This run uses the ASAP7 PDK with modified .lib files. The gates' delay, capacitance and power values were changed, so the results differ from those of the original ASAP7. The other PDK files (.lef, .gds, wire RC) are unchanged.

==> src/rtl/serial_subtractor_if.sv <==
// Operand/result bus of the digit-serial subtractor.
//
// Handshake: the requester holds start high with A/B/Bin valid; the request
// is taken on the rising edge where the engine is IDLE or DONE (otherwise it
// is dropped, never queued). busy is high while slices are being computed,
// done pulses for one cycle when Diff/Borrow/Zero hold the new result, and
// those result fields stay stable until the next operation completes.
interface serial_subtractor_if #(
  parameter int WIDTH = 8
);
  logic             start;
  logic [WIDTH-1:0] A;
  logic [WIDTH-1:0] B;
  logic             Bin;
  logic             busy;
  logic             done;
  logic [WIDTH-1:0] Diff;
  logic             Borrow;
  logic             Zero;

  modport master (
    output start, A, B, Bin,
    input  busy, done, Diff, Borrow, Zero
  );

  modport slave (
    input  start, A, B, Bin,
    output busy, done, Diff, Borrow, Zero
  );
endinterface

==> src/rtl/serial_subtractor.sv <==
// Digit-serial unsigned subtractor: Diff = A - B - Bin, DIGIT bits per clock,
// LSB slice first, borrow chained between slices. The result is accumulated
// in a private shift register and committed to the outputs only when the
// last slice is done, so partial results never appear on Diff.
module serial_subtractor #(
  parameter int WIDTH = 8,
  parameter int DIGIT = 1
) (
  input  logic                clk,
  input  logic                rst_n,
  serial_subtractor_if.slave  bus,
  output logic [1:0]          fsm_state
);

  localparam int STEPS = WIDTH / DIGIT;
  localparam int CW    = (STEPS > 1) ? $clog2(STEPS) : 1;
  localparam logic [CW-1:0] LAST_CNT = CW'(STEPS - 1);

  typedef enum logic [1:0] {
    IDLE = 2'd0,
    RUN  = 2'd1,
    DONE = 2'd2
  } state_t;

  state_t           state;
  state_t           state_next;
  logic             load;
  logic             step;
  logic             last;

  logic [CW-1:0]    cnt;
  logic [WIDTH-1:0] a_sh;
  logic [WIDTH-1:0] b_sh;
  logic [WIDTH-1:0] res_sh;
  logic             borrow_q;

  logic [DIGIT-1:0] slice;
  logic [DIGIT:0]   chain;
  logic [WIDTH-1:0] res_next;

  assign fsm_state = state;

  // State register.
  always_ff @(posedge clk) begin
    if (!rst_n) state <= IDLE;
    else        state <= state_next;
  end

  // Next-state logic: start is only honoured from IDLE or DONE.
  always_comb begin
    state_next = state;
    case (state)
      IDLE:    if (bus.start) state_next = RUN;
      RUN:     if (cnt == LAST_CNT) state_next = DONE;
      DONE:    state_next = bus.start ? RUN : IDLE;
      default: state_next = IDLE;
    endcase
  end

  // FSM decode: operand capture, slice step, and final-slice strobe.
  always_comb begin
    load = 1'b0;
    step = 1'b0;
    last = 1'b0;
    case (state)
      IDLE, DONE: load = bus.start;
      RUN: begin
        step = 1'b1;
        last = (cnt == LAST_CNT);
      end
      default: ;
    endcase
  end

  // One DIGIT-wide ripple-borrow slice of full subtractors.
  always_comb begin
    chain    = '0;
    slice    = '0;
    chain[0] = borrow_q;
    for (int i = 0; i < DIGIT; i++) begin
      slice[i]   = a_sh[i] ^ b_sh[i] ^ chain[i];
      chain[i+1] = (~a_sh[i] & b_sh[i]) | (~(a_sh[i] ^ b_sh[i]) & chain[i]);
    end
    // New slice enters at the top; after STEPS shifts slice 0 sits at bit 0.
    res_next = (res_sh >> DIGIT) | (WIDTH'(slice) << (WIDTH - DIGIT));
  end

  // Datapath, status flags and result commit.
  always_ff @(posedge clk) begin
    if (!rst_n) begin
      cnt        <= '0;
      a_sh       <= '0;
      b_sh       <= '0;
      res_sh     <= '0;
      borrow_q   <= 1'b0;
      bus.busy   <= 1'b0;
      bus.done   <= 1'b0;
      bus.Diff   <= '0;
      bus.Borrow <= 1'b0;
      bus.Zero   <= 1'b0;
    end else begin
      // Status lags the state by one edge, which places done STEPS+1 edges
      // after acceptance.
      bus.busy <= (state == RUN);
      bus.done <= (state == DONE);
      if (load) begin
        a_sh     <= bus.A;
        b_sh     <= bus.B;
        borrow_q <= bus.Bin;
        res_sh   <= '0;
        cnt      <= '0;
      end else if (step) begin
        a_sh     <= a_sh >> DIGIT;
        b_sh     <= b_sh >> DIGIT;
        borrow_q <= chain[DIGIT];
        res_sh   <= res_next;
        cnt      <= last ? '0 : cnt + 1'b1;
        if (last) begin
          bus.Diff   <= res_next;
          bus.Borrow <= chain[DIGIT];
          bus.Zero   <= (res_next == '0);
        end
      end
    end
  end

endmodule

==> src/flat_wrapper.sv <==
// flat-port wrapper written by rule: the top's interface ports become plain ports
module serial_subtractor_flat 
#(
  parameter int WIDTH = 8,
  parameter int DIGIT = 1
)
  (clk, rst_n, fsm_state, bus_start, bus_A, bus_B, bus_Bin, bus_busy, bus_done, bus_Diff, bus_Borrow, bus_Zero);
  serial_subtractor_if #(.WIDTH(WIDTH)) bus_i ();
  input  logic clk;
  input  logic rst_n;
  output logic [1:0] fsm_state;
  input wire logic [$bits(bus_i.start)-1:0] bus_start;
  input wire logic [$bits(bus_i.A)-1:0] bus_A;
  input wire logic [$bits(bus_i.B)-1:0] bus_B;
  input wire logic [$bits(bus_i.Bin)-1:0] bus_Bin;
  output wire logic [$bits(bus_i.busy)-1:0] bus_busy;
  output wire logic [$bits(bus_i.done)-1:0] bus_done;
  output wire logic [$bits(bus_i.Diff)-1:0] bus_Diff;
  output wire logic [$bits(bus_i.Borrow)-1:0] bus_Borrow;
  output wire logic [$bits(bus_i.Zero)-1:0] bus_Zero;
  assign bus_i.start = bus_start;
  assign bus_i.A = bus_A;
  assign bus_i.B = bus_B;
  assign bus_i.Bin = bus_Bin;
  assign bus_busy = bus_i.busy;
  assign bus_done = bus_i.done;
  assign bus_Diff = bus_i.Diff;
  assign bus_Borrow = bus_i.Borrow;
  assign bus_Zero = bus_i.Zero;
  serial_subtractor #(.WIDTH(WIDTH), .DIGIT(DIGIT)) u_core (.clk(clk), .rst_n(rst_n), .bus(bus_i), .fsm_state(fsm_state));
endmodule
==> config.mk <==
export PLATFORM = asap7
export DESIGN_NAME = serial_subtractor_flat
export DESIGN_NICKNAME = d
export VERILOG_FILES = /design/src/rtl/serial_subtractor_if.sv /design/src/rtl/serial_subtractor.sv /design/src/flat_wrapper.sv
export SDC_FILE = /design/constraint.sdc
export NUM_CORES = 1
export LEC_CHECK = 0
export BUFFER_PORTS_ARGS = -buffer_cell BUFx2_ASAP7_75t_R
export CORE_UTILIZATION = 45
export CORNER = WC
export DETAILED_ROUTE_END_ITERATION = 10
export PLACE_DENSITY = 0.67
export SYNTH_ARGS = -nofsm -noshare
export SYNTH_HDL_FRONTEND = slang
export SYNTH_SLANG_ARGS = --single-unit
export TNS_END_PERCENT = 100
export WC_NLDM_LIB_FILES = /design/modified/asap7sc7p5t_AO_RVT_SS_nldm_211120.lib /design/modified/asap7sc7p5t_INVBUF_RVT_SS_nldm_220122.lib /design/modified/asap7sc7p5t_OA_RVT_SS_nldm_211120.lib /design/modified/asap7sc7p5t_SIMPLE_RVT_SS_nldm_211120.lib /design/modified/asap7sc7p5t_SEQ_RVT_SS_nldm_220123.lib
==> constraint.sdc <==
# times in ps, capacitances in fF
create_clock -name clk -period 250 [get_ports clk]
set_clock_uncertainty 10 [all_clocks]
set_input_delay 25 -clock clk [delete_from_list [all_inputs] [get_ports clk]]
set_output_delay 25 -clock clk [all_outputs]
set_load 2 [all_outputs]
==> asap7_excerpts/config.mk <==
# Excerpt of asap7/config.mk
# The design's config.mk overrides what is set with ?=.
export DONT_USE_CELLS          = *x1p*_ASAP7* *xp*_ASAP7*
export DONT_USE_CELLS          += SDF* ICG*
export IO_PLACER_H             ?= M4
export IO_PLACER_V             ?= M5
export MIN_ROUTING_LAYER       ?= M2
export MIN_CLK_ROUTING_LAYER   ?= M4
export MAX_ROUTING_LAYER       ?= M7
==> asap7_excerpts/tech.lef <==
# Excerpt of asap7/lef/asap7_tech_1x_201209.lef
LAYER M2
  TYPE ROUTING ;
  DIRECTION HORIZONTAL ;
  WIDTH 0.018 ;
  PITCH 0.045 0.036 ;
END M2
LAYER M3
  TYPE ROUTING ;
  DIRECTION VERTICAL ;
  PITCH 0.036 ;
  WIDTH 0.018 ;
END M3
LAYER M4
  TYPE ROUTING ;
  DIRECTION HORIZONTAL ;
  PITCH 0.048 ;
  WIDTH 0.024 ;
END M4
LAYER M5
  TYPE ROUTING ;
  DIRECTION VERTICAL ;
  PITCH 0.048 ;
  WIDTH 0.024 ;
END M5
LAYER M6
  TYPE ROUTING ;
  DIRECTION HORIZONTAL ;
  PITCH 0.064 ;
  WIDTH 0.032 ;
END M6
LAYER M7
  TYPE ROUTING ;
  DIRECTION VERTICAL ;
  PITCH 0.064 ;
  WIDTH 0.032 ;
  TYPE ROUTING ;
  DIRECTION VERTICAL ;
END M7
# Excerpt of asap7/lef/asap7sc7p5t_28_R_1x_220121a.lef
SITE asap7sc7p5t
  CLASS CORE ;
  SIZE 0.054 BY 0.270 ;
END asap7sc7p5t
==> asap7_excerpts/setRC.tcl <==
# Excerpt of asap7/setRC.tcl
# kohm/um and fF/um, for estimates until the routed wires are extracted.
set_layer_rc -layer M2 -resistance 4.62311E-02 -capacitance 1.84542E-01
set_layer_rc -layer M3 -resistance 3.63251E-02 -capacitance 1.53955E-01
set_layer_rc -layer M4 -resistance 2.03083E-02 -capacitance 1.89434E-01
set_layer_rc -layer M5 -resistance 1.93005E-02 -capacitance 1.71593E-01
set_layer_rc -layer M6 -resistance 1.18619E-02 -capacitance 1.76146E-01
set_layer_rc -layer M7 -resistance 1.25311E-02 -capacitance 1.47030E-01
set_wire_rc -signal -resistance 3.23151E-02 -capacitance 1.73323E-01
set_wire_rc -clock -resistance 5.13971E-02 -capacitance 1.44549E-01
==> asap7_excerpts/modified/cells.lib <==
/* modified .lib (not the original values) */
/* Excerpt of the modified library that the flow read. Cells: for some kinds of gate, the type with
   the most instances after synthesis of run 1. Some cells of the worst setup path after layout of
   run 1 are included. Delay tables are given for some arcs of that path, cut to the rows and
   columns near its slews and loads. The other tables are samples, cut to their first index points.
   All files have the units and conditions of the first. Other cells, attributes and tables are
   omitted. */
/* /design/modified/asap7sc7p5t_AO_RVT_SS_nldm_211120.lib (modified) */
library (asap7sc7p5t_AO_RVT_SS_nldm_211120) {
  delay_model : table_lookup;
  capacitive_load_unit (1,ff);
  leakage_power_unit : "1pW";
  time_unit : "1ps";
  voltage_unit : "1V";
  nom_voltage : 0.63;
  lu_table_template (delay_template_7x7_x1) {
    variable_1 : input_net_transition;
    variable_2 : total_output_net_capacitance;
  }
  cell (AO32x1_ASAP7_75t_R) {
    area : 0.11664;
    leakage_power () {
      value : 785.303;
    }
    pin (Y) {
      direction : output;
      function : "(A1 * A2 * A3) + (B1 * B2)";
      timing () {
        related_pin : "A1";
        timing_sense : positive_unate;
        timing_type : combinational;
        cell_rise (delay_template_7x7_x1) {
          index_1 ("5, 10");
          index_2 ("0.72, 1.44");
          values ( \
            "33.0728, 39.0836", \
            "34.4641, 40.4904" \
          );
        }
      }
    }
    pin (A1) {
      direction : input;
      capacitance : 0.504336;
      rise_capacitance : 0.501234;
      fall_capacitance : 0.504336;
    }
    pin (A2) {
      direction : input;
      capacitance : 0.413482;
      rise_capacitance : 0.413482;
      fall_capacitance : 0.410586;
    }
    pin (A3) {
      direction : input;
      capacitance : 0.465646;
      rise_capacitance : 0.465646;
      fall_capacitance : 0.461521;
    }
    pin (B1) {
      direction : input;
      capacitance : 0.448623;
      rise_capacitance : 0.448623;
      fall_capacitance : 0.44837;
    }
    pin (B2) {
      direction : input;
      capacitance : 0.402942;
      rise_capacitance : 0.402942;
      fall_capacitance : 0.398416;
    }
  }
}
/* /design/modified/asap7sc7p5t_INVBUF_RVT_SS_nldm_220122.lib (modified) */
library (asap7sc7p5t_INVBUF_RVT_SS_nldm_211120) {
  lu_table_template (delay_template_7x7_x1) {
    variable_1 : input_net_transition;
    variable_2 : total_output_net_capacitance;
  }
  power_lut_template (power_template_7x7_x1) {
    variable_1 : input_transition_time;
    variable_2 : total_output_net_capacitance;
  }
  cell (BUFx2_ASAP7_75t_R) {
    area : 0.0729;
    leakage_power () {
      value : 867.514;
    }
    pin (Y) {
      direction : output;
      function : "A";
      timing () {
        related_pin : "A";
        timing_sense : positive_unate;
        timing_type : combinational;
        cell_rise (delay_template_7x7_x1) {
          index_1 ("5, 10, 20");
          index_2 ("11.52, 23.04");
          values ( \
            "31.9261, 52.259", \
            "32.9728, 53.2615", \
            "34.9415, 55.2921" \
          );
        }
      }
    }
    pin (A) {
      direction : input;
      capacitance : 0.52676;
      rise_capacitance : 0.52676;
      fall_capacitance : 0.52663;
    }
  }
  cell (INVx1_ASAP7_75t_R) {
    area : 0.04374;
    leakage_power () {
      value : 261.648;
    }
    pin (Y) {
      direction : output;
      function : "!A";
      timing () {
        related_pin : "A";
        timing_sense : negative_unate;
        timing_type : combinational;
        cell_rise (delay_template_7x7_x1) {
          index_1 ("5, 10, 20");
          index_2 ("0.72, 1.44");
          values ( \
            "6.35906, 9.35891", \
            "7.49152, 10.5121", \
            "9.7344, 12.8184" \
          );
        }
      }
      internal_power () {
        related_pin : "A";
        rise_power (power_template_7x7_x1) {
          index_1 ("5, 10, 20");
          index_2 ("0.72, 1.44, 2.88");
          values ( \
            "0.130395, 0.132408, 0.133839", \
            "0.126667, 0.129536, 0.131223", \
            "0.122396, 0.12438, 0.126494" \
          );
        }
      }
    }
    pin (A) {
      direction : input;
      capacitance : 0.567191;
      rise_capacitance : 0.567191;
      fall_capacitance : 0.56655;
    }
  }
}
/* /design/modified/asap7sc7p5t_OA_RVT_SS_nldm_211120.lib (modified) */
library (asap7sc7p5t_OA_RVT_SS_nldm_211120) {
  lu_table_template (delay_template_7x7_x1) {
    variable_1 : input_net_transition;
    variable_2 : total_output_net_capacitance;
  }
  power_lut_template (power_template_7x7_x1) {
    variable_1 : input_transition_time;
    variable_2 : total_output_net_capacitance;
  }
  cell (OA211x2_ASAP7_75t_R) {
    area : 0.11664;
    leakage_power () {
      value : 1055.02;
    }
    pin (Y) {
      direction : output;
      function : "(A1 * B * C) + (A2 * B * C)";
      timing () {
        related_pin : "A2";
        timing_sense : positive_unate;
        timing_type : combinational;
        cell_rise (delay_template_7x7_x1) {
          index_1 ("40, 80, 160");
          index_2 ("1.44, 2.88");
          values ( \
            "36.8238, 41.796", \
            "44.9199, 49.9991", \
            "55.6834, 60.8703" \
          );
        }
      }
      internal_power () {
        related_pin : "C";
        when : "(!A1 * A2 * B)";
        rise_power (power_template_7x7_x1) {
          index_1 ("5, 10");
          index_2 ("1.44, 2.88, 5.76");
          values ( \
            "0.115363, 0.118386, 0.122685", \
            "0.114821, 0.117853, 0.122191" \
          );
        }
      }
    }
    pin (A1) {
      direction : input;
      capacitance : 0.37559;
      rise_capacitance : 0.373545;
      fall_capacitance : 0.37559;
    }
    pin (A2) {
      direction : input;
      capacitance : 0.399564;
      rise_capacitance : 0.399564;
      fall_capacitance : 0.399191;
    }
    pin (B) {
      direction : input;
      capacitance : 0.302902;
      rise_capacitance : 0.302902;
      fall_capacitance : 0.298746;
    }
    pin (C) {
      direction : input;
      capacitance : 0.311379;
      rise_capacitance : 0.311379;
      fall_capacitance : 0.305663;
    }
  }
}
/* /design/modified/asap7sc7p5t_SIMPLE_RVT_SS_nldm_211120.lib (modified) */
library (asap7sc7p5t_SIMPLE_RVT_SS_nldm_211120) {
  lu_table_template (delay_template_7x7_x1) {
    variable_1 : input_net_transition;
    variable_2 : total_output_net_capacitance;
  }
  cell (AND2x2_ASAP7_75t_R) {
    area : 0.08748;
    leakage_power () {
      value : 1309.91;
    }
    pin (Y) {
      direction : output;
      function : "(A * B)";
    }
    pin (A) {
      direction : input;
      capacitance : 0.393796;
      rise_capacitance : 0.393796;
      fall_capacitance : 0.384696;
    }
    pin (B) {
      direction : input;
      capacitance : 0.431541;
      rise_capacitance : 0.431101;
      fall_capacitance : 0.431541;
    }
  }
  cell (AND3x1_ASAP7_75t_R) {
    area : 0.08748;
    pin (Y) {
      direction : output;
      function : "(A * B * C)";
      timing () {
        related_pin : "B";
        timing_sense : positive_unate;
        timing_type : combinational;
        cell_rise (delay_template_7x7_x1) {
          index_1 ("20, 40, 80, 160");
          index_2 ("2.88, 5.76");
          values ( \
            "39.5833, 53.6189", \
            "43.0388, 57.0931", \
            "49.0529, 63.2101", \
            "57.7879, 72.129" \
          );
        }
      }
    }
    pin (A) {
      direction : input;
      capacitance : 0.482828;
      rise_capacitance : 0.4814;
      fall_capacitance : 0.482828;
    }
    pin (B) {
      direction : input;
      capacitance : 0.449797;
      rise_capacitance : 0.449797;
      fall_capacitance : 0.441746;
    }
    pin (C) {
      direction : input;
      capacitance : 0.449102;
      rise_capacitance : 0.449102;
      fall_capacitance : 0.439495;
    }
  }
  cell (FAx1_ASAP7_75t_R) {
    area : 0.20412;
    leakage_power () {
      value : 1120.89;
    }
    pin (CON) {
      direction : output;
      function : "(!A * !B) + (!A * !CI) + (!B * !CI)";
      timing () {
        related_pin : "A";
        timing_sense : negative_unate;
        timing_type : combinational;
        cell_rise (delay_template_7x7_x1) {
          index_1 ("5, 10");
          index_2 ("0.72, 1.44");
          values ( \
            "17.9949, 23.7517", \
            "19.0461, 24.8205" \
          );
        }
      }
    }
    pin (SN) {
      direction : output;
      function : "(A * B * !CI) + (A * !B * CI) + (!A * B * CI) + (!A * !B * !CI)";
    }
    pin (A) {
      direction : input;
      capacitance : 1.53009;
      rise_capacitance : 1.53009;
      fall_capacitance : 1.52709;
    }
    pin (B) {
      direction : input;
      capacitance : 1.67419;
      rise_capacitance : 1.67326;
      fall_capacitance : 1.67419;
    }
    pin (CI) {
      direction : input;
      capacitance : 1.27045;
      rise_capacitance : 1.26626;
      fall_capacitance : 1.27045;
    }
  }
  cell (NAND2x1_ASAP7_75t_R) {
    area : 0.08748;
    leakage_power () {
      value : 479.353;
    }
    pin (Y) {
      direction : output;
      function : "(!A) + (!B)";
      timing () {
        related_pin : "A";
        timing_sense : negative_unate;
        timing_type : combinational;
        cell_rise (delay_template_7x7_x1) {
          index_1 ("5, 10, 20");
          index_2 ("0.72, 1.44");
          values ( \
            "8.00099, 10.538", \
            "8.87983, 11.4386", \
            "10.7708, 13.314" \
          );
        }
      }
    }
    pin (A) {
      direction : input;
      capacitance : 0.702923;
      rise_capacitance : 0.702923;
      fall_capacitance : 0.678239;
    }
    pin (B) {
      direction : input;
      capacitance : 0.702577;
      rise_capacitance : 0.702508;
      fall_capacitance : 0.702577;
    }
  }
  cell (NOR3x1_ASAP7_75t_R) {
    area : 0.16038;
    leakage_power () {
      value : 1180.19;
    }
    pin (Y) {
      direction : output;
      function : "(!A * !B * !C)";
      timing () {
        related_pin : "A";
        timing_sense : negative_unate;
        timing_type : combinational;
        cell_rise (delay_template_7x7_x1) {
          index_1 ("5, 10, 20");
          index_2 ("0.72, 1.44, 2.88");
          values ( \
            "11.395, 15.3435, 23.0216", \
            "12.2688, 16.2602, 23.9798", \
            "14.4013, 18.282, 26.0872" \
          );
        }
      }
    }
    pin (A) {
      direction : input;
      capacitance : 1.31085;
      rise_capacitance : 1.31085;
      fall_capacitance : 1.30587;
    }
    pin (B) {
      direction : input;
      capacitance : 1.27067;
      rise_capacitance : 1.23258;
      fall_capacitance : 1.27067;
    }
    pin (C) {
      direction : input;
      capacitance : 1.22285;
      rise_capacitance : 1.17729;
      fall_capacitance : 1.22285;
    }
  }
  cell (OR3x1_ASAP7_75t_R) {
    area : 0.08748;
    leakage_power () {
      value : 805.166;
    }
    pin (Y) {
      direction : output;
      function : "(A) + (B) + (C)";
      timing () {
        related_pin : "A";
        timing_sense : positive_unate;
        timing_type : combinational;
        cell_rise (delay_template_7x7_x1) {
          index_1 ("5, 10");
          index_2 ("0.72, 1.44, 2.88");
          values ( \
            "11.1655, 13.9941, 19.4143", \
            "12.1777, 15.0202, 20.4659" \
          );
        }
      }
    }
    pin (A) {
      direction : input;
      capacitance : 0.543687;
      rise_capacitance : 0.543687;
      fall_capacitance : 0.542955;
    }
    pin (B) {
      direction : input;
      capacitance : 0.505794;
      rise_capacitance : 0.499266;
      fall_capacitance : 0.505794;
    }
    pin (C) {
      direction : input;
      capacitance : 0.50631;
      rise_capacitance : 0.497465;
      fall_capacitance : 0.50631;
    }
  }
}
/* /design/modified/asap7sc7p5t_SEQ_RVT_SS_nldm_220123.lib (modified) */
library (asap7sc7p5t_SEQ_RVT_SS_nldm_220123) {
  lu_table_template (delay_template_7x7) {
    variable_1 : input_net_transition;
    variable_2 : total_output_net_capacitance;
  }
  power_lut_template (passive_power_template_7x1) {
    variable_1 : input_transition_time;
  }
  cell (DFFHQNx1_ASAP7_75t_R) {
    area : 0.2916;
    leakage_power () {
      value : 1164.85;
    }
    pin (QN) {
      direction : output;
      function : "IQN";
      timing () {
        related_pin : "CLK";
        timing_sense : non_unate;
        timing_type : rising_edge;
        cell_rise (delay_template_7x7) {
          index_1 ("20, 40");
          index_2 ("0.72, 1.44, 2.88");
          values ( \
            "39.4218, 43.4663, 50.0983", \
            "43.0251, 47.0693, 53.7012" \
          );
        }
      }
    }
    pin (CLK) {
      direction : input;
      capacitance : 0.312647;
      rise_capacitance : 0.312597;
      fall_capacitance : 0.312647;
      internal_power () {
        when : "(!D * !QN)";
        fall_power (passive_power_template_7x1) {
          index_1 ("5, 10, 20");
          values ( \
            "0.410685, 0.408771, 0.405043" \
          );
        }
      }
    }
    pin (D) {
      direction : input;
      capacitance : 0.367308;
      rise_capacitance : 0.367308;
      fall_capacitance : 0.36306;
    }
    ff (IQN,IQNN) {
      clocked_on : "CLK";
      next_state : "!D";
    }
  }
}
Results with the modified .lib:
Word level (Yosys, flattened, before mapping)
Index checks and enable logic that the tools add are counted.
Cells by class
  $add $sub $neg: 1
  equality and inequality tests: 5
  muxes and demuxes: 14
  bitwise gates (word level): 10
  reductions and logical operators: 7
Operators by type and width (count)
  $mux W8: 4
  $logic_not A8 Y1: 1
  $or A7 B8 Y8: 1
  $mux W1: 6
  $pmux W2 S3: 1
  $mux W2: 2
  $not A1 Y1: 4
  $reduce_or A2 Y1: 2
  $add A3 B1 Y3 const B: 1
  $eq A3 B3 Y1 const B: 1
  $mux W3: 1
  $reduce_and A3 Y1: 1
  $and A1 B1 Y1: 2
  $eq A2 B1 Y1 const B: 1
  $eq A2 B2 Y1 const B: 1
  $logic_not A2 Y1: 1
  $ne A2 B1 Y1 const B: 1
  $ne A2 B2 Y1 const B: 1
  $reduce_and A2 Y1: 1
  $reduce_bool A2 Y1: 1
  $xor A1 B1 Y1: 2
  $or A1 B1 Y1: 1
Word-level totals
  bits in registers: 42
  logic and storage cells: 48

Logic depth before layout (Yosys ltp)
Gate-level depths: netlist of run 1.
  depth after elaboration: 6
  mapped depth: 6

Least setup slack after synthesis of run 1
Ideal clock, no wire load.
  kind: register to register
  from: reg u_core.b_sh[0]
  to: reg, netlist name u_core.bus.Zero
  arrival: 185.6 ps
  data required time: 225.1 ps
  path slack: 39.5 ps
  stages on the path, launching flop included: 6
  buffers on the path: 0
  period minus slack after synthesis: 210.5 ps
  cells stage by stage: DFFHQNx1 > INVx1 > FAx1 > INVx1 > AND5x1 > AO22x2
Between the ends
  longest elaborated chain between the ends: 4
Ends and longest elaborated chain
  start, declared: RTL line serial_subtractor.sv:33  | logic [WIDTH-1:0] b_sh;
  start signal, assigned: RTL line serial_subtractor.sv:108  | b_sh <= bus.B;
  start signal, assigned: RTL line serial_subtractor.sv:114  | b_sh <= b_sh >> DIGIT;
  $xor A1 B1 Y1 (2 in a row): RTL line serial_subtractor.sv:81  | slice[i] = a_sh[i] ^ b_sh[i] ^ chain[i];
  $or A7 B8 Y8: RTL line serial_subtractor.sv:85  | res_next = (res_sh >> DIGIT) | (WIDTH'(slice) << (WIDTH - DIGIT));
  named net u_core.res_next[7]: RTL line serial_subtractor.sv:39  | logic [WIDTH-1:0] res_next;
  $logic_not A8 Y1: RTL line serial_subtractor.sv:121  | bus.Zero <= (res_next == '0);
The timed path passes the listed nets, and every way through them passes these cells.
A chain may end at the register's enable or synchronous reset.

Worst setup path in the final report of run 1
  from: reg u_core.state[1] (netlist: u_core.fsm_state[1])
  to: reg, netlist name u_core.bus.Diff[6]
Between the ends
  longest elaborated chain between the ends: 5
  elaborated cells between the ends (all ways): 9
  those cells by class: eq/ne: 2; mux: 3; bitwise: 1; reduce/logical: 3
Ends and longest elaborated chain
  start, declared: RTL line serial_subtractor.sv:25  | state_t state;
  start signal, assigned: RTL line serial_subtractor.sv:46  | else state <= state_next;
  $eq A2 B2 Y1 / $logic_not A2 Y1 (equally long branches): RTL line serial_subtractor.sv:65  | case (state)
  $reduce_or A2 Y1: RTL line serial_subtractor.sv:65
  $mux W1: RTL line serial_subtractor.sv:65
  $not A1 Y1 (no source line)
  $reduce_and A3 Y1 (no source line) *
Every way passes the cells marked *; elsewhere a longest branch is shown, timed or not.

Use of the excerpt's cells after synthesis of run 1
Instances and area
  DFFHQNx1: count 41, area 11.956 um2
  INVx1: count 40, area 1.750 um2
  OA211x2: count 21, area 2.449 um2
  BUFx2: count 20, area 1.458 um2
  OR3x1: count 13, area 1.137 um2
  AO32x1: count 12, area 1.400 um2
  AND2x2: count 12, area 1.050 um2
  AND3x1: count 8, area 0.700 um2
  NAND2x1: count 3, area 0.262 um2
  FAx1: count 1, area 0.204 um2
  NOR3x1: count 1, area 0.160 um2
  types not in the excerpt (17): count 61, area 7.100 um2
  all cells: count 233, area 29.627 um2

Worst setup path after layout of run 1, arc by arc
With extracted wires. A load is pins plus wire; the timer also models wire resistance, so a delay can differ from the table's value at that load.
Launch
  kind: register to register
  launch clock arrival: 38.5 ps
Arc by arc
  DFFHQNx1: pins CLK->QN, edge in and out rise->rise, input wire delay 0.0 ps, slew at the input 24.3 ps, output load 1.19 fF, cell delay 42.8 ps, output arrival 81.3 ps
  BUFx2: pins A->Y, edge in and out rise->rise, input wire delay 0.1 ps, slew at the input 18.4 ps, output load 17.07 fF, cell delay 43.4 ps, output arrival 124.8 ps
  AND3x1: pins B->Y, edge in and out rise->rise, input wire delay 2.5 ps, slew at the input 74.0 ps, output load 4.84 fF, cell delay 57.4 ps, output arrival 184.7 ps
  OA211x2: pins A2->Y, edge in and out rise->rise, input wire delay 0.6 ps, slew at the input 59.5 ps, output load 0.51 fF, cell delay 37.5 ps, output arrival 222.9 ps
At the end point
  arrival: 222.9 ps
  data required time: 267.7 ps
  path slack: 44.8 ps

Results with the modified .lib:
==> flow_summary.ini, run 1 <==
[drt]
via_per_inst = 6.67
final_antenna_net_count = 0
drt_first_iter_violations = 52
routedWlPerCell_um = 1.74
vias = 2027
drt-total-wl_um = 530
firstDrtPassIters = 3
drc_errors = 0

[sta]
finalCriticalPeriod_ps = 205
finalHoldViolCount = 0
fin_tns_setup_ps = 0
grt_setup_unrepaired = no
slew_headroom_pct = 76.9
fmax_ghz = 4.87
setup_viol = 0
drv_slew = 0
period_share_pct = 82.1
tightestPinTransition_ps = 74.1

[setup_path]
critPathLaunchType = flip-flop
worst_r2r_startpoint = u_core.fsm_state[1]
critPathKind = flip-flop to flip-flop
critPathLaunch = u_core.fsm_state[1]
crit_required_ps = 268
worst_ep_arrival_time_ps = 223
worstSetupEndpointType = flip-flop
crit_fanout = 24

[grt]
gr-total-overflow = 0
grt_first_pass_wirelength_um = 858
grt_max_degree = 25
grt_pass1_vias = 1901
grt_usage_pct = 6.52

[cts]
hold_buffers = 0
cts-buffers-inserted = 5
cts_tree = done
clk_latency_ps = 39
ctsHtreeMaxLevel = 2
ctsResizeCount = 0
clock-sinks = 41
clk_pin_slew_ps = 25
ctsRootBufferMaster = BUFx2
clockBufferDepth = 2
cts_setup_buffers = 0

[cells_and_area]
drive_gt1_share_pct = 37.8
fin_util_pct = 50.3
register_area_um2 = 12.0
final_cell_mix = 43 x BUFx2, 41 x DFFHQNx1, 40 x INVx1
fill_cells = 354
stdcell_area_um2 = 31.7
num_antenna_cells = 0
final_common_cell = BUFx2
syn_to_final_growth_pct = 6.94
nets = 268
multi_input_area_um2 = 12.6
stdcell_count = 304

[die]
die_height_um = 10.1
fp-row-count = 29
dieArea_um2 = 102
initial_utilization_pct = 47.0
io_pins = 34
core_um2 = 63.0
die_w_um = 10.1

[logic_synthesis]
netlist_instances = 233
synth_fp_nets = 254
synth-seq-area-share_pct = 40.4
synth_area_um2 = 29.6
synth.distinct_cells = 28
yosysWarnings = 1
synth.avg_cell_area_um2 = 0.127
synth-seq-cells = 41

[placement]
place.gp.congestion = 0.514
hpwl_um = 372
dpl_cell_area_um2 = 31.2
port_buffers = 33
dp_cells = 298

[run]
max-cap-violations = 0

[min_path]
hold_path.class = input port to flip-flop
worstHoldStart = bus_A[2]

[power_and_ir_drop]
leakagePower_uw = 0.170
p_per_area_mw_per_mm2 = 8810
ir_drop_mv = 2.46

[outcome]
status = complete, no violations
[critical path, cell delays in order (launching register included)]
cell	delay, ps
DFFHQNx1	43
BUFx2	43
AND3x1	57
OA211x2	38
[kinds of logic (layout without fill, tap and decap cells)]
kind of cell / after synthesis / in the layout / share of synthesized area (%)
AO/OA/AOI/OAI: 63 / 63 / 25.0
flip-flops: 41 / 41 / 40.4
buffers and inverters: 75 / 88 / 17.2
AND/OR/NAND/NOR: 53 / 53 / 16.7
adder cells (fa/ha/maj): 1 / 1 / 0.689
[sequential cells by signal, indices dropped and copies added, names as in the netlist]
signal / flops
u_core.a_sh: 8
u_core.b_sh: 8
u_core.bus.Diff: 8
u_core.res_sh: 7
u_core.cnt: 3
u_core.fsm_state: 2
u_core.borrow_q: 1
u_core.bus.Borrow: 1
u_core.bus.Zero: 1
u_core.bus.busy: 1
u_core.bus.done: 1
[Yosys cell counts]
| cell | number | area share, % |
|---|---|---|
| AO22x2 | 1 | 0.49 |
| BUFx4f | 1 | 0.39 |
| AO21x1 | 12 | 3.5 |
| OA211x2 | 21 | 8.3 |
| BUFx2 | 20 | 4.9 |
| AND3x1 | 8 | 2.4 |
| DFFHQNx1 | 41 | 40 |
| OAI21x1 | 5 | 2.0 |
| OA21x2 | 7 | 2.4 |
| OR2x2 | 1 | 0.30 |
| NOR3x1 | 1 | 0.54 |
| OR4x1 | 9 | 3.1 |
| NOR2x1 | 1 | 0.30 |
| AND2x2 | 12 | 3.5 |
| BUFx3 | 2 | 0.59 |
| AND4x1 | 3 | 1.0 |
| AOI221x1 | 3 | 2.1 |
| BUFx6f | 9 | 4.4 |
| NAND2x1 | 3 | 0.89 |
| BUFx5 | 2 | 0.79 |
| INVx2 | 1 | 0.20 |
| OR4x2 | 1 | 0.39 |
| AO32x1 | 12 | 4.7 |
| AND5x1 | 1 | 0.39 |
| AO31x2 | 2 | 1.6 |
| FAx1 | 1 | 0.69 |
| OR3x1 | 13 | 3.8 |
| INVx1 | 40 | 5.9 |
[through the flow]
stage	setup WS (ps)	power (uW)	hold WS [ps]
finish	44.8	279	1.97
global placement	46.4	215	40.7
detailed placement	44.1	215	41.3
CTS	44.4	280	1.54
floorplan	39.5	206	28.8
global route	38.2	288	2.35
[worst paths after layout]
| path | to | slack (ps) | depth (start not counted) |
|---|---|---|---|
| max | u_core.bus.Diff[6] | 45 | 3 |
| min | u_core.a_sh[2] | 2 | 3 |
| max reg2reg | u_core.bus.Diff[6] | 45 | 3 |
| min reg2reg | u_core.a_sh[2] | 41 | 1 |
[where the power goes]
| part | internal [uW] | total [uW] | switching [uW] |
|---|---|---|---|
| sequential | 150 | 155 | 4.73 |
| combinational | 32.0 | 56.0 | 23.8 |
| clock | 31.0 | 68.5 | 37.5 |
| total | 213 | 279 | 66.1 |
[cell type report]
type                    instances  area share (%)
well taps                      58            5.34
multi-input cells             117            39.7
flip-flops and latches         41            37.7
clock buffers                   6            1.52
inverters                      41            5.71
repair buffers                 41            10.0
[layer usage]
metal | part of all wire, % | GRT usage, % | vias up | wire, um
M7 | 0 | 0 | - | 0
M6 | 0 | 0 | 0 | 0
M5 | 3.4 | 2.20 | 0 | 18
M4 | 7.7 | 2.35 | 26 | 41
M3 | 46 | 11.6 | 103 | 245
M2 | 42 | 15.8 | 1083 | 225
M1 | - | - | 815 | -
Note: power is estimated with default switching activity, not from simulation.
==> inputs of run 2 (changes only) <==
Settings changed: PLACE_DENSITY 0.67 to 0.69.
Clock period 250 ps to 182 ps, I/O delays scaled along.
Results with the modified .lib:
==> flow_summary.ini, run 2 (same netlist as run 1, synthesis figures left out) <==
[cells_and_area]
nets = 282
syn_to_final_growth_pct = 13.6
final_cell_mix = 51 x BUFx2, 41 x DFFHQNx1, 36 x INVx1
drive_gt1_share_pct = 44.1
final_common_cell = BUFx2
fin_util_pct = 53.4
largestRegisters = u_core.a_sh (8), u_core.b_sh (8), u_core.bus.Diff (8)
num_antenna_cells = 0
stdcell_count = 319
fill_cells = 339

[grt]
grt_pass1_vias = 1971
grt_first_pass_wirelength_um = 889
grt_max_degree = 31
grt_usage_pct = 6.83
gr-total-overflow = 0

[min_path]
hold_path.class = input port to flip-flop
holdPathEnd = u_core.b_sh[7]
worstHoldStart = bus_B[7]
whs_path_depth = 3

[sta]
finalCriticalPeriod_ps = 196
grt_setup_unrepaired = yes
tightestPinTransition_ps = 47.9
slew_headroom_pct = 85.0
drv_slew = 0
period_share_pct = 108
fmax_ghz = 5.09
finalHoldViolCount = 0
setup_viol = 3
fin_ws_ps = -14.4

[setup_path]
critPathLaunchType = flip-flop
crit_fanout = 3
worst_ep_arrival_time_ps = 215
rrSetupSlack_ps = -14
critPathKind = flip-flop to flip-flop
worst_r2r_startpoint = u_core.b_sh[0]
r2r-end = u_core.bus.Zero
worstSetupEndpointType = flip-flop
crit_required_ps = 201
r2r.worst_path.cells = 6

[die]
core_um2 = 63.0
dieArea_um2 = 102
fp-row-count = 29
initial_utilization_pct = 47.0
die_height_um = 10.1
die_w_um = 10.1
io_pins = 34

[drt]
final_antenna_net_count = 0
drt_first_iter_violations = 74
m4_length_um = 46
firstDrtPassIters = 4
routedWlPerCell_um = 1.71
wl_m3_um = 252
vias = 2101
via_per_inst = 6.59
drt-total-wl_um = 547
top_layer = M5
wl_m2_um = 222
drc_errors = 0

[run]
max-cap-violations = 0

[cts]
cts_tree = done
clock-sinks = 41
clk_pin_slew_ps = 25
ctsRootBufferMaster = BUFx2
clk_latency_ps = 39
clockBufferDepth = 2
ctsHtreeMaxLevel = 2
cts-buffers-inserted = 5

[placement]
hpwl_um = 380
place.gp.congestion = 0.532
port_buffers = 33
dp_cells = 306

[power_and_ir_drop]
power.switching_uw = 95.0
power_frac_comb_pct = 22.5
ir_drop_mv = 2.96
leakagePower_uw = 0.190
p_seq_share_pct = 52.8
p_per_area_mw_per_mm2 = 11900
clockPowerShare_pct = 24.6
cellInternalPower_uw = 306
switching_share_pct = 23.7

[outcome]
violations = setup timing
status = finished with violations
-- run 2: changes by cell type in the layout (fill, tap and decap cells not counted), moves of 2 or more --
| cell | before | now |
|---|---|---|
| INVx2 | 1 | 5 |
| AND2x2 | 12 | 9 |
| AND2x4 | 0 | 2 |
| INVx1 | 40 | 36 |
| BUFx3 | 0 | 4 |
| BUFx2 | 43 | 51 |
| BUFx6f | 2 | 6 |
-- run 2: how the worst max path moves through the flow --
stage                          from               to  cells after the start
floorplan           u_core.borrow_q  u_core.bus.Zero                      5
global placement    u_core.borrow_q  u_core.bus.Zero                      6
detailed placement   u_core.b_sh[0]  u_core.bus.Zero                      6
CTS                  u_core.b_sh[0]  u_core.bus.Zero                      6
global route         u_core.b_sh[0]  u_core.bus.Zero                      6
finish               u_core.b_sh[0]  u_core.bus.Zero                      6
-- run 2: layout make-up --
class | instances | area [um2] | area share, %
Inverter | 41 | 1.87 | 5.55
Tap cell | 58 | 1.69 | 5.03
Sequential cell | 41 | 12.0 | 35.5
Multi-Input combinational cell | 117 | 13.1 | 38.9
Timing Repair Buffer | 55 | 4.53 | 13.5
Clock buffer | 7 | 0.525 | 1.56
-- run 2: critical path, cell delays in order, from the launching register on --
cell and delay (ps):
DFFHQNx1 43, INVx2 11, FAx1 36, BUFx3 18
INVx2 6, AND5x2 32, AO22x2 30
-- run 2: power groups by stage --
stage / clock, uW / combinational, uW / sequential (uW)
floorplan: 0 / 70.1 / 218
global placement: 0 / 85.1 / 218
detailed placement: 0 / 85.5 / 218
CTS: 100 / 89.2 / 212
global route: 105 / 94.5 / 212
finish: 98.9 / 90.5 / 212
-- run 2: metrics by stage --
| step | setup TNS, ps | total power (uW) | worst slack, ps | cell area [um2] | hold WS, ps |
|---|---|---|---|---|---|
| after floorplan | -241 | 288 | -24.2 | 30.3 | 22.0 |
| after global placement | -31.1 | 303 | -22.0 | 32.5 | 36.8 |
| after detailed placement | -30.1 | 303 | -21.6 | 32.5 | 38.0 |
| after CTS | -24.9 | 401 | -14.4 | 33.5 | 0.940 |
| after global routing | -53.1 | 412 | -24.9 | 33.7 | 1.58 |
| final | -23.1 | 401 | -14.4 | 33.7 | 4.46 |
-- run 2: per-layer routing --
metal / up-vias / global-route usage (%)
M7: - / 0
M6: 0 / 0
M5: 0 / 2.92
M4: 27 / 2.11
M3: 120 / 12.9
M2: 1110 / 15.5
M1: 844 / -
-- run 2: repair_timing --
| item | in CTS | in global routing |
|---|---|---|
| pin swaps | 6 | 2 |
| endpoints found under the hold margin | 3 | 1 |
| hold buffers | 3 | 1 |
| setup buffers | 1 | 1 |
| setup endpoints to repair | 7 | 8 |
| cloned | 0 | 0 |
| resized for setup | 3 | 1 |
